==> src/rtl/cpu_control.sv <==
// ----------------------------------------------------------------------------
// cpu_control
//
// Control unit for a small 8-bit accumulator CPU. It fetches instructions
// from a combinational-read instruction memory, sequences one- and two-byte
// instructions through FETCH / OPERAND / EXEC, drives an external ALU and
// holds the architectural state: PC, IR, OPND, ACC, R0-R3 and the Z/C flags.
//
// Ports
//   clk         rising-edge clock
//   rst_n       asynchronous active-low reset
//   run         allows the FSM to leave FETCH; while low the FSM idles there
//   instr_addr  instruction memory address (always the PC)
//   instr_data  instruction memory byte at instr_addr, valid the same cycle
//   alu_a       ALU operand A (ACC)
//   alu_b       ALU operand B (R[IR[1:0]])
//   alu_op      ALU operation (IR[5:4]: ADD, SUB, AND, OR)
//   alu_result  ALU result byte
//   alu_zero    ALU result-is-zero
//   alu_carry   bit 8 of the 9-bit ALU result
//   acc_out     accumulator
//   flag_z      zero flag
//   flag_c      carry flag
//   halted      high while the CPU sits in HALT
// ----------------------------------------------------------------------------
module cpu_control (
    input  logic       clk,
    input  logic       rst_n,
    input  logic       run,
    output logic [7:0] instr_addr,
    input  logic [7:0] instr_data,
    output logic [7:0] alu_a,
    output logic [7:0] alu_b,
    output logic [1:0] alu_op,
    input  logic [7:0] alu_result,
    input  logic       alu_zero,
    input  logic       alu_carry,
    output logic [7:0] acc_out,
    output logic       flag_z,
    output logic       flag_c,
    output logic       halted
);

    localparam logic [3:0] OP_NOP = 4'h0;
    localparam logic [3:0] OP_MOV = 4'h1;
    localparam logic [3:0] OP_LDA = 4'h2;
    localparam logic [3:0] OP_LDI = 4'h3;
    localparam logic [3:0] OP_JMP = 4'h8;
    localparam logic [3:0] OP_JZ  = 4'h9;
    localparam logic [3:0] OP_JC  = 4'hA;
    localparam logic [3:0] OP_HLT = 4'hF;

    typedef enum logic [1:0] {
        S_FETCH   = 2'd0,
        S_OPERAND = 2'd1,
        S_EXEC    = 2'd2,
        S_HALT    = 2'd3
    } state_t;

    state_t     state_reg, state_next;
    logic [7:0] pc_reg,   pc_next;
    logic [7:0] ir_reg,   ir_next;
    logic [7:0] opnd_reg, opnd_next;
    logic [7:0] acc_reg,  acc_next;
    logic       z_reg,    z_next;
    logic       c_reg,    c_next;
    logic [7:0] r_reg [4];
    logic [3:0] r_we;

    logic [3:0] opcode;
    logic [1:0] rsel;
    logic       unused_ir_bits;

    assign opcode = ir_reg[7:4];
    assign rsel   = ir_reg[1:0];
    // IR[3:2] carry no meaning for any opcode.
    assign unused_ir_bits = ^ir_reg[3:2];

    // Opcodes that carry a second (operand) byte.
    function automatic logic is_two_byte(input logic [3:0] op);
        return (op == OP_LDI) || (op == OP_JMP) || (op == OP_JZ) || (op == OP_JC);
    endfunction

    // ------------------------------------------------------------------
    // Next-state and datapath control
    // ------------------------------------------------------------------
    always_comb begin
        state_next = state_reg;
        pc_next    = pc_reg;
        ir_next    = ir_reg;
        opnd_next  = opnd_reg;
        acc_next   = acc_reg;
        z_next     = z_reg;
        c_next     = c_reg;

        case (state_reg)
            S_FETCH: begin
                if (run) begin
                    ir_next    = instr_data;
                    pc_next    = pc_reg + 8'd1;
                    state_next = is_two_byte(instr_data[7:4]) ? S_OPERAND : S_EXEC;
                end
            end

            S_OPERAND: begin
                opnd_next  = instr_data;
                pc_next    = pc_reg + 8'd1;
                state_next = S_EXEC;
            end

            S_EXEC: begin
                state_next = S_FETCH;
                case (opcode)
                    OP_LDA: acc_next = r_reg[rsel];
                    OP_LDI: acc_next = opnd_reg;
                    4'h4, 4'h5, 4'h6, 4'h7: begin
                        acc_next = alu_result;
                        z_next   = alu_zero;
                        c_next   = alu_carry;
                    end
                    OP_JMP: pc_next = opnd_reg;
                    OP_JZ:  if (z_reg) pc_next = opnd_reg;
                    OP_JC:  if (c_reg) pc_next = opnd_reg;
                    OP_HLT: state_next = S_HALT;
                    // OP_NOP, OP_MOV (handled by r_we) and undefined opcodes
                    // change nothing here.
                    default: ;
                endcase
            end

            // Frozen until reset.
            S_HALT: ;

            default: state_next = S_FETCH;
        endcase
    end

    // Register-file write strobes: only MOV in EXEC writes, and only R[r].
    genvar gi;
    generate
        for (gi = 0; gi < 4; gi++) begin : g_rf_we
            assign r_we[gi] = (state_reg == S_EXEC) && (opcode == OP_MOV) &&
                              (rsel == 2'(gi));
        end
    endgenerate

    // ------------------------------------------------------------------
    // State registers
    // ------------------------------------------------------------------
    always_ff @(posedge clk or negedge rst_n) begin
        if (!rst_n) begin
            state_reg <= S_FETCH;
            pc_reg    <= 8'h00;
            ir_reg    <= 8'h00;
            opnd_reg  <= 8'h00;
            acc_reg   <= 8'h00;
            z_reg     <= 1'b0;
            c_reg     <= 1'b0;
        end else begin
            state_reg <= state_next;
            pc_reg    <= pc_next;
            ir_reg    <= ir_next;
            opnd_reg  <= opnd_next;
            acc_reg   <= acc_next;
            z_reg     <= z_next;
            c_reg     <= c_next;
        end
    end

    always_ff @(posedge clk or negedge rst_n) begin
        if (!rst_n) begin
            for (int i = 0; i < 4; i++) begin
                r_reg[i] <= 8'h00;
            end
        end else begin
            for (int i = 0; i < 4; i++) begin
                if (r_we[i]) begin
                    r_reg[i] <= acc_reg;
                end
            end
        end
    end

    // ------------------------------------------------------------------
    // Outputs
    // ------------------------------------------------------------------
    assign instr_addr = pc_reg;
    assign alu_a      = acc_reg;
    assign alu_b      = r_reg[rsel];
    assign alu_op     = ir_reg[5:4];
    assign acc_out    = acc_reg;
    assign flag_z     = z_reg;
    assign flag_c     = c_reg;
    assign halted     = (state_reg == S_HALT);

endmodule

==> config.mk <==
export PLATFORM = ihp-sg13g2
export DESIGN_NAME = cpu_control
export DESIGN_NICKNAME = d
export VERILOG_FILES = /design/src/rtl/cpu_control.sv
export SDC_FILE = /design/constraint.sdc
export NUM_CORES = 1
export LEC_CHECK = 0
export ABC_AREA = 0
export ABC_CLOCK_PERIOD_IN_PS = 1260
export CORE_ASPECT_RATIO = 1.2
export CORE_UTILIZATION = 35
export CTS_CLUSTER_DIAMETER = 80
export DETAILED_ROUTE_END_ITERATION = 10
export DONT_BUFFER_PORTS = 1
export GPL_TIMING_DRIVEN = 0
export SYNTH_ARGS = -nofsm -noshare
export SYNTH_HDL_FRONTEND = slang
export SYNTH_SLANG_ARGS = --single-unit
==> constraint.sdc <==
create_clock -name clk -period 1.26 [get_ports clk]
set_clock_uncertainty 0.1 [all_clocks]
set_input_delay 0.189 -clock clk [delete_from_list [all_inputs] [get_ports clk]]
set_output_delay 0.189 -clock clk [all_outputs]
set_load 0.01 [all_outputs]
[Word level (Yosys, flattened, before mapping)]
Cells that the tools add are included.
Operators by class
  reduce and logical (&&, ||, !) cells: 18
  bitwise gates (word level): 1
  multiplexer cells: 13
  magnitude comparators: 1
  equality and inequality tests: 25
  add/sub/neg operators: 1
Operator list (number)
  $pmux W8 S3: 3
  $mux W8: 5
  $eq A4 B4 Y1 const B: 7
  $bmux W8 S2: 1
  $eq A4 B3 Y1 const B: 4
  $eq A4 B2 Y1 const B: 3
  $add A8 B1 Y8 const B: 1
  $eq A2 B2 Y1 const B: 4
  $reduce_and A2 Y1: 4
  $mux W2: 3
  $ne A3 B3 Y1 const B: 2
  $pmux W2 S3: 1
  $reduce_bool A3 Y1: 2
  $logic_and A1 B1 Y1: 5
  $reduce_and A5 Y1: 1
  $eq A2 B1 Y1 const B: 2
  $eq A4 B1 Y1 const B: 1
  $logic_not A2 Y1: 2
  $ne A4 B1 Y1 const B: 1
  $reduce_or A4 Y1: 1
  $ge A3 B3 Y1 const B: 1
  $logic_or A1 B1 Y1: 3
  $not A2 Y3: 1
  $ne A2 B2 Y1 const B: 1
Storage, ports and cells
  logic and storage cells: 70
  output and inout bits: 37
  bits of input ports: 21
  bits in registers: 68

[Logic depth before layout (Yosys ltp)]
Gate-level depths: netlist (run 1).
  depth in word-level cells: 7
  mapped depth: 6
  gate-level depth less buffers: 4

[Worst setup path before layout (run 1)]
Ideal clock, no wire load.
  kind: reg-to-reg
  start: register state_reg[1]
  end: register r_reg[30] (netlist bit)
  slack: 0.070 ns
  period minus slack after synthesis: 1.190 ns
  arrival time: 0.968 ns
  cell stages (with the launch flop): 6
  data required time: 1.038 ns
  cells stage by stage: dfrbpq_1 > buf_8 > nor2b_2 > nand3_1 > nor3_2 > mux2_1
On the way
  cells in the longest elaborated chain, start to end: 3
Ends and longest elaborated chain
  start: declaration: RTL line 60  | state_t state_reg, state_next;
  start signal: assignment: RTL line 160  | state_reg <= state_next;
  $eq A2 B2 Y1: RTL line 142  | assign r_we[gi] = (state_reg == S_EXEC) && (opcode == OP_MOV) &&
  $logic_and A1 B1 Y1 (2 in series): RTL line 142
  end signal: indexed assignment: RTL line 178  | r_reg[i] <= acc_reg;
  end: declaration: RTL line 67  | logic [7:0] r_reg [4];
No other way between the ends.
A chain may end at the register's enable or synchronous reset.

[Worst setup path in the final report (run 1)]
  start: register ir_reg[1]
  end: output port alu_b[5]
On the way
  cells in the longest elaborated chain, start to end: 4
Ends and longest elaborated chain
  start: declaration: RTL line 62  | logic [7:0] ir_reg, ir_next;
  start signal: assignment: RTL line 162  | ir_reg <= ir_next;
  $not A2 Y3 (not written as such): RTL line 189  | assign alu_b = r_reg[rsel];
  $bmux W8 S2: RTL line 189
  $mux W8 (not written as such) (2 in series): RTL line 189
  end: declaration: RTL line 33  | output logic [7:0] alu_b,
No other way between the ends. The select of a mux whose other input is x is not followed.

==> flow_metrics.tcl, run 1 <==
set metrics [dict create \
    status "finished with violations" \
    violations "hold timing, fanout limit" \
    crit_type "reg -> out" \
    synth_nets 321 \
    synth_top_cell_by_area "dfrbpq_1" \
    n_tap_cell 0 \
    synthFlopType "dfrbpq_1" \
    mappedNetlistArea_sq_um 6020 \
    setup_viol 0 \
    ys_top_cells_by_area "dfrbpq_1, mux2_1, mux4_1" \
    grt_use_total 0.0634 \
    holdWs_ns -0.100 \
    drtIter0Drc 179 \
    finalCritPeriodShare 0.963 \
    drive_gt1_frac 0.167 \
    vias 2565 \
    crit_path_max_incr_delay_ns 0.29 \
    gp_congestion 0.498 \
    dieWidth_microns 155 \
    finalWorstSetupSlack_ns 0.0463 \
    hp-class "in -> async" \
    clock-sinks 66 \
    grt_pass1_vias 2590 \
    io_buffers 0 \
    synth-seq-area-share 0.537 \
    drc 0 \
    drt_wl_total_microns 12700 \
    start_util 0.362 \
    clkLatencyLatePin_ns 0.29 \
    synth.most_common_cell "dfrbpq_1" \
    required_ns 0.97 \
    start_kind "flop" \
    fin_crit_ns 1.21 \
    synth_common_cells "dfrbpq_1, mux2_1, buf_1, nor2_1, o21ai_1" \
    routed_via_density 6.68 \
    relSlewSlack 0.872 \
    cts-buffers-inserted 17 \
    antenna_cells 0 \
    drv_fanout 1 \
    area_delta_synth_final_pct 26.7 \
    grt_max_degree 67 \
    grt_pass1_wl_microns 19000 \
    die_h_microns 179 \
    power_uw 10400 \
    nNetsFinal 393 \
    worst_ep_arrival_time_ns 0.92 \
    rrSetupSlack_ns 0.05 \
    cp_cell_sequence "buf_8 -> buf_16 -> mux4_1" \
    cts_tree "built" \
    drt_first_pass_iters 4 \
    drv_cap 0 \
    dp_slack_ns -0.392 \
    holdBufCountCts 12 \
    ant_nets 0 \
    grt_overflow 0 \
    fmax_mhz 824 \
    irDropWorstVdd_v 0.0169 \
    root_buffer "buf_8" \
    core_area_sq_um 16600 \
    rows 37 \
    tightestPinTransition_ns 0.320 \
    cts_htree_levels 4 \
    ios 58 \
    power_leakage_uw 0.622 \
    wl_per_cell_microns 33.1 \
    yosysTopAreaCellShare 0.537 \
    p_per_area_nw_per_um2 1360 \
    clockBufferDepth 2 \
    cpMaxStageDelayCell "mux4_1" \
    ys_ff_latch 66 \
    antenna_found_initial 0 \
    crit_path_end_kind "primary output" \
    dp_hpwl_microns 8730 \
    synth.avg_cell_area_sq_um 20.1 \
    largest_reg_flops 32 \
    netlist_instances 300 \
    finalHoldViolCount 66 \
    slew_violations 0 \
    synth_cell_types 29 \
    crit_fanout 7 \
    clk_pin_slew_ns 0.03 \
    dieArea_sq_um 27700 \
    yosys_warnings 1 \
]
==> final timing paths <==
kind	start	cells after the start	end
worst min-delay path	rst_n	0	instr_addr[5]
max in group asynchronous	rst_n	0	r_reg[31]
worst min register to register	r_reg[24]	1	r_reg[24]
min in group clk	instr_data[6]	3	state_reg[0]
worst max register to register	state_reg[0]	7	r_reg[22]
worst max-delay path	ir_reg[1]	3	alu_b[5]
==> placed cells by master (no fill, tap or decap), types with 7 or more instances in the layout <==
cell type / instances
dfrbpq_2: 9
nor2_1: 19
nand2_1: 15
nand3_1: 7
mux4_1: 8
buf_8: 8
nor3_1: 13
dlygate4sd3_1: 12
buf_2: 10
mux2_1: 46
a22oi_1: 8
buf_1: 44
inv_1: 31
buf_16: 19
o21ai_1: 19
dfrbpq_1: 57
==> cell type report <==
cell class,count,area (sq um)
fill,967,9020
inverter,17,92.5
timing repair buffer,58,777
clock inverter,14,76.2
sequential,66,3250
clock buffer,17,749
multi-input combinational,191,2510
buffer,21,174
==> metrics by stage <==
stage          area, sq um   util   TNS, ns  instances
4_1_cts               7440  0.447  -0.00669        372
2_1_floorplan         6020      -         0        300
3_3_place_gp          6020  0.362     -2.27        300
3_5_place_dp          6120  0.367    -12.48        313
5_1_grt               7630  0.458   -0.0372        384
6_report              7630  0.458         0        384
==> kinds of logic (layout without fill, tap and decap cells) <==
family	after synthesis	after routing	synth area share
compound gates	39	39	0.0677
mux	54	54	0.189
xor+xnor	2	2	0.00482
simple gates	96	96	0.148
flops	66	66	0.537
buf+inv	43	127	0.0533
==> routing by layer <==
| metal | vias up | routed length (microns) | global-route usage |
|---|---|---|---|
| Metal1 | 1281 | - | - |
| Metal2 | 1229 | 6650 | 0.161 |
| Metal3 | 55 | 5720 | 0.0999 |
| Metal4 | 0 | 356 | 0 |
| Metal5 | - | 0 | 0 |
==> power breakdown <==
| group | total, uW | internal (uW) | switching, uW |
|---|---|---|---|
| sequential | 4730 | 4110 | 613 |
| combinational | 2930 | 1620 | 1300 |
| clock | 2730 | 1930 | 797 |
==> critical path, delay by kind of cell, from the launching register on <==
kind | cells | cell delay (ns)
mux | 1 | 0.29
flops | 1 | 0.19
buf+inv | 2 | 0.15
==> timing repair <==
action	CTS	global route
setup buffers	21	14
endpoints found under the setup margin	67	61
pin swaps	4	5
hold endpoints to repair	84	66
gates resized for setup	32	19
Power figures use the tool's default switching activity.
==> run 2, diff against run 1 <==
CAP_MARGIN = 10   (was unset)
PLACE_DENSITY_LB_ADDON = 0.08   (was unset)
REMOVE_ABC_BUFFERS = 1   (was unset)
==> run 2 against run 1 <==
  * The run ends with fanout limit, setup timing unresolved
  * Via count decreased by 8.7%
  * Count of clock-buffer cells in the layout did not move
  * Fmax fell by 3.7%
  * Cell count down 8.3%
  * Register-to-register slack lost 0.05 ns
  * Global-route usage increased by 0.090 points
  * Worst setup slack worse by 0.046 ns
  * Clock power about the same
  * Critical path depth is 4 higher
  * Total power down 3.7%
  * Sequential share of layout area up 1.4 points
  * Combinational power down 13%
==> flow_metrics.tcl, run 2 (synthesis results as in run 1) <==
set metrics [dict create \
    status "finished with violations" \
    fmax_mhz 794 \
    cts_htree_levels 4 \
    finalHoldViolCount 0 \
    swShare 0.257 \
    grt_pass1_vias 2512 \
    r2r_cells 7 \
    finalWorstSetupSlack_ns -0.000155 \
    grt_use_total 0.0643 \
    drv_fanout 3 \
    timing.rr.end "r_reg[20]" \
    hp-class "in -> async" \
    violations "fanout limit, setup timing" \
    grt_max_degree 67 \
    power_leakage_uw 0.639 \
    n_fill_cell 948 \
    dieArea_sq_um 27700 \
    start_kind "flop" \
    crit_start "ir_reg[7]" \
    cpMostUsedCell "buf_8" \
    antenna_cells 0 \
    crit_path_end_kind "flop" \
    routed_via_density 6.65 \
    clock-sinks 66 \
    irDropWorstVdd_v 0.0132 \
    antenna_found_initial 0 \
    crit_path_max_incr_delay_ns 0.19 \
    grt_pass1_wl_microns 18900 \
    vias 2342 \
    drv_cap 0 \
    p_per_area_nw_per_um2 1350 \
    critPathBufInv 3 \
    clk_pin_slew_ns 0.03 \
    p_switching_uw 2570 \
    drive_gt1_frac 0.159 \
    nNetsFinal 361 \
    internal_power_uw 7420 \
    rsz0062_at_grt "yes" \
    finalCritPeriodShare 1.00 \
    final_cell_mix "dfrbpq_1, mux2_1, inv_1" \
    worst_ep_arrival_time_ns 1.33 \
    setup_viol 1 \
    ant_nets 0 \
    dieWidth_microns 155 \
    largest_reg_flops 32 \
    cts_tree "built" \
    core_area_sq_um 16600 \
    start_util 0.362 \
    slew_violations 0 \
    r2r_start "ir_reg[7]" \
    cp.depth 7 \
    drc 0 \
    rows 37 \
    ios 58 \
    design_area_sq_um 7390 \
    drt_wl_total_microns 12600 \
    cpMaxStageDelayCell "dfrbpq_2" \
    path_delay_family "simple AND/OR/NAND/NOR gates" \
    area_delta_synth_final_pct 22.7 \
    clockBufferDepth 2 \
    tightestPinTransition_ns 0.643 \
    rrSetupSlack_ns -0.0002 \
    root_buffer "buf_8" \
    die_h_microns 179 \
    dp_hpwl_microns 8660 \
    required_ns 1.33 \
    crit_fanout 8 \
    p_seq_frac 0.473 \
    relSlewSlack 0.744 \
    power_uw 9990 \
    drtIter0Drc 123 \
    gp_congestion 0.486 \
    clkLatencyLatePin_ns 0.29 \
    fin_crit_ns 1.26 \
    placed_cell_area_sq_um 5920 \
    final_common_cell "dfrbpq_1" \
    cts-buffers-inserted 17 \
    drt_first_pass_iters 4 \
    critPathCapture "r_reg[20]" \
    wl_per_cell_microns 35.7 \
    io_buffers 0 \
    comb_power_share 0.255 \
    cp_cell_sequence "buf_8 -> buf_8 -> nor2b_2 -> nand3_1 -> nor3_2 -> buf_8 -> mux2_1" \
    grt_overflow 0 \
    n_tap_cell 0 \
    p_clk_frac 0.273 \
    crit_type "reg -> reg" \
]
run 2: cell count changes in the layout (fill, tap and decap cells not counted), sizes merged:
cell         delta
buf            -34
dlygate4sd3     +2
run 2: metrics by stage:
| step | hold WS, ns | util | TNS, ns | setup slack, ns | instances |
|---|---|---|---|---|---|
| after detailed placement | 0.190 | 0.356 | -23.34 | -0.625 | 292 |
| after CTS | -0.0791 | 0.433 | 0 | 0.0181 | 345 |
| after global placement | 0.191 | 0.348 | -20.16 | -0.522 | 274 |
| final | 0.0196 | 0.444 | -0.000155 | -0.000155 | 352 |
| after floorplan | 0.185 | - | -2.80 | -0.0988 | 274 |
| after global routing | 0.00408 | 0.444 | -0.615 | -0.0492 | 352 |
run 2: cell type report:
class	instances	area, sq um	share of cell area
Clock inverter	14	76.2	0.0103
Timing Repair Buffer	47	719	0.0972
Clock buffer	17	749	0.101
Sequential cell	66	3250	0.440
Multi-Input combinational cell	191	2500	0.339
Inverter	17	92.5	0.0125
run 2: power by group through the flow:
stage          registers [uW]  logic [uW]  clock network (uW)
3_3_place_gp             4980        1810                   0
4_1_cts                  4740        2440                2770
3_5_place_dp             4730        2190                   0
5_1_grt                  4850        2790                2870
6_report                 4720        2540                2720
2_1_floorplan            4680        1510                   0
run 2: worst min path at each step:
| stage | end | cells after the start |
|---|---|---|
| 2_1_floorplan | ir_reg[0] | 2 |
| 3_3_place_gp | ir_reg[0] | 2 |
| 3_5_place_dp | ir_reg[5] | 2 |
| 4_1_cts | instr_addr[5] | 0 |
| 5_1_grt | instr_addr[1] | 1 |
| 6_report | instr_addr[6] | 1 |
run 2: worst register-to-register path: stages (launching register included):
cell      delay [ns]
dfrbpq_2        0.19
buf_8           0.09
buf_8           0.08
nor2b_2         0.06
nand3_1         0.18
nor3_2          0.15
buf_8           0.12
mux2_1          0.17
run 2: what timing repair did:
item                       CTS  global route
setup endpoints to repair   71            50
setup buffers               13             4
resized for setup           29            12
hold buffers                12             3
pin swaps                    5             8
hold endpoints to repair    84            45
run 2: metal layers:
layer	up-vias	global-route usage	wire [microns]
Metal1	1220	-	-
Metal2	1093	0.166	6710
Metal3	29	0.0992	5660
Metal4	0	0	214
Metal5	-	0	0
==> run 3, diff against run 2 <==
CORE_UTILIZATION = 45   (was 35)
==> run 3 against run 2 <==
  * The flow finishes with violations (hold timing, fanout limit)
  * Total power shrank 11%
  * Fmax grew 3.2%
  * First-iteration DRC count grew 22%
  * Core utilization grew 9.1 points
  * Register-to-register slack gained 0.05 ns
  * Routed wire length shrank 8.7%
  * Combinational power is essentially flat
  * Non-clock buffer count grew 5
  * Clock power shrank 41%
  * Via count shrank 0.34%
  * Die area shrank 18%
==> flow_metrics.tcl, run 3 (synthesis results as in run 1) <==
set metrics [dict create \
    status "finished with violations" \
    violations "hold timing, fanout limit" \
    drv_fanout 1 \
    wl_metal2_microns 6440 \
    required_ns 0.97 \
    start_util 0.459 \
    grt_max_degree 67 \
    final_common_cell "dfrbpq_1" \
    vias 2334 \
    tightestPinTransition_ns 0.304 \
    crit_type "reg -> out" \
    ant_nets 0 \
    relSlewSlack 0.879 \
    top_layer "Metal4" \
    nNetsFinal 366 \
    setup_viol 0 \
    grt_overflow 0 \
    largest_reg_flops 32 \
    ios 58 \
    wl_per_cell_microns 32.2 \
    tns_ns 0 \
    finalCritPeriodShare 0.969 \
    dr_wl_metal3_microns 4830 \
    routed_via_density 6.54 \
    clk_pin_slew_ns 0.03 \
    cts-buffers-inserted 17 \
    fin_crit_ns 1.22 \
    die_h_microns 162 \
    hp-class "in -> async" \
    crit_path_end_kind "primary output" \
    drt_first_pass_iters 4 \
    dieArea_sq_um 22700 \
    grt_use_total 0.0731 \
    post-route-util 0.535 \
    drive_gt1_frac 0.165 \
    drtIter0Drc 150 \
    clkLatencyLatePin_ns 0.33 \
    dieWidth_microns 141 \
    cp_cell_sequence "buf_8 -> mux4_1" \
    clock-sinks 66 \
    core_area_sq_um 13100 \
    cts_tree "built" \
    crit_fanout 5 \
    grt_pass1_vias 2429 \
    wl_metal4_microns 220 \
    finalWorstSetupSlack_ns 0.0385 \
    final_cell_mix "dfrbpq_1, mux2_1, inv_1" \
    drv_cap 0 \
    fmax_mhz 819 \
    rows 33 \
    drc 0 \
    cpMaxStageDelayCell "mux4_1" \
    antenna_cells 0 \
    drt_wl_total_microns 11500 \
    crit_path_max_incr_delay_ns 0.30 \
    worst_ep_arrival_time_ns 0.93 \
    rsz0062_at_grt "yes" \
    clockBufferDepth 2 \
    grt_pass1_wl_microns 17700 \
    n_fill_cell 709 \
    placed_cell_area_sq_um 5920 \
    start_kind "flop" \
    design_area_sq_um 7020 \
    critPathBufInv 1 \
    io_buffers 0 \
    p_per_area_nw_per_um2 1270 \
    holdBufCountCts 12 \
    slew_violations 0 \
    path_delay_family "multiplexers" \
    finalHoldViolCount 66 \
    irDropWorstVdd_v 0.0115 \
    gp_congestion 0.486 \
    dp_slack_ns -0.698 \
    power_leakage_uw 0.427 \
    n_tap_cell 0 \
    cts_htree_levels 4 \
    antenna_found_initial 0 \
    root_buffer "buf_4" \
    holdWs_ns -0.147 \
    area_delta_synth_final_pct 16.5 \
    dp_hpwl_microns 8000 \
]
run 3: changes by cell type in the layout (fill, tap and decap cells not counted), moves of 2 or more:
cell           before  now
buf_1              15   17
buf_16             17    0
buf_2               2    8
buf_8              12   27
dlygate4sd3_1      14   12
run 3: layer usage:
layer | track usage | up-vias
Metal4 | 0 | 0
Metal3 | 0.111 | 40
Metal1 | - | 1226
Metal2 | 0.190 | 1068
Metal5 | 0 | -
run 3: final timing paths:
path / startpoint / endpoint / slack [ns] / cells past startpoint
setup / recovery: ir_reg[1] / alu_b[6] / 0.04 / 2
hold / removal: rst_n / instr_addr[6] / -0.15 / 0
setup reg to reg: ir_reg[7] / r_reg[22] / 0.05 / 7
hold reg to reg: r_reg[23] / r_reg[23] / 0.22 / 1
max in group asynchronous: rst_n / state_reg[1] / 1.15 / 0
min in group clk: instr_data[4] / state_reg[0] / 0.03 / 4
run 3: repair_timing:
item                                    CTS  global route
hold endpoints to repair                 85            66
setup buffers                            17            10
endpoints found under the setup margin   72            49
gates resized for setup                  32            10
pin swaps                                 7             5
run 3: layout make-up:
class / count / area [sq um] / area share
Sequential cell: 66 / 3250 / 0.463
Timing Repair Buffer: 52 / 709 / 0.101
Clock buffer: 17 / 392 / 0.0559
Clock inverter: 14 / 76.2 / 0.0109
Inverter: 17 / 92.5 / 0.0132
Multi-Input combinational cell: 191 / 2500 / 0.356
run 3: per-stage QoR:
stage	total power (uW)	cells	hold slack, ns
detailed placement	6860	291	0.192
finish	8880	357	-0.147
global route	9370	357	-0.169
floorplan	6190	274	0.185
global placement	6730	274	0.191
CTS	8870	350	-0.137
run 3: where the power goes:
group | switching, uW | internal, uW | total (uW)
Sequential | 603 | 4100 | 4700
Clock | 622 | 990 | 1610
Combinational | 1130 | 1430 | 2560
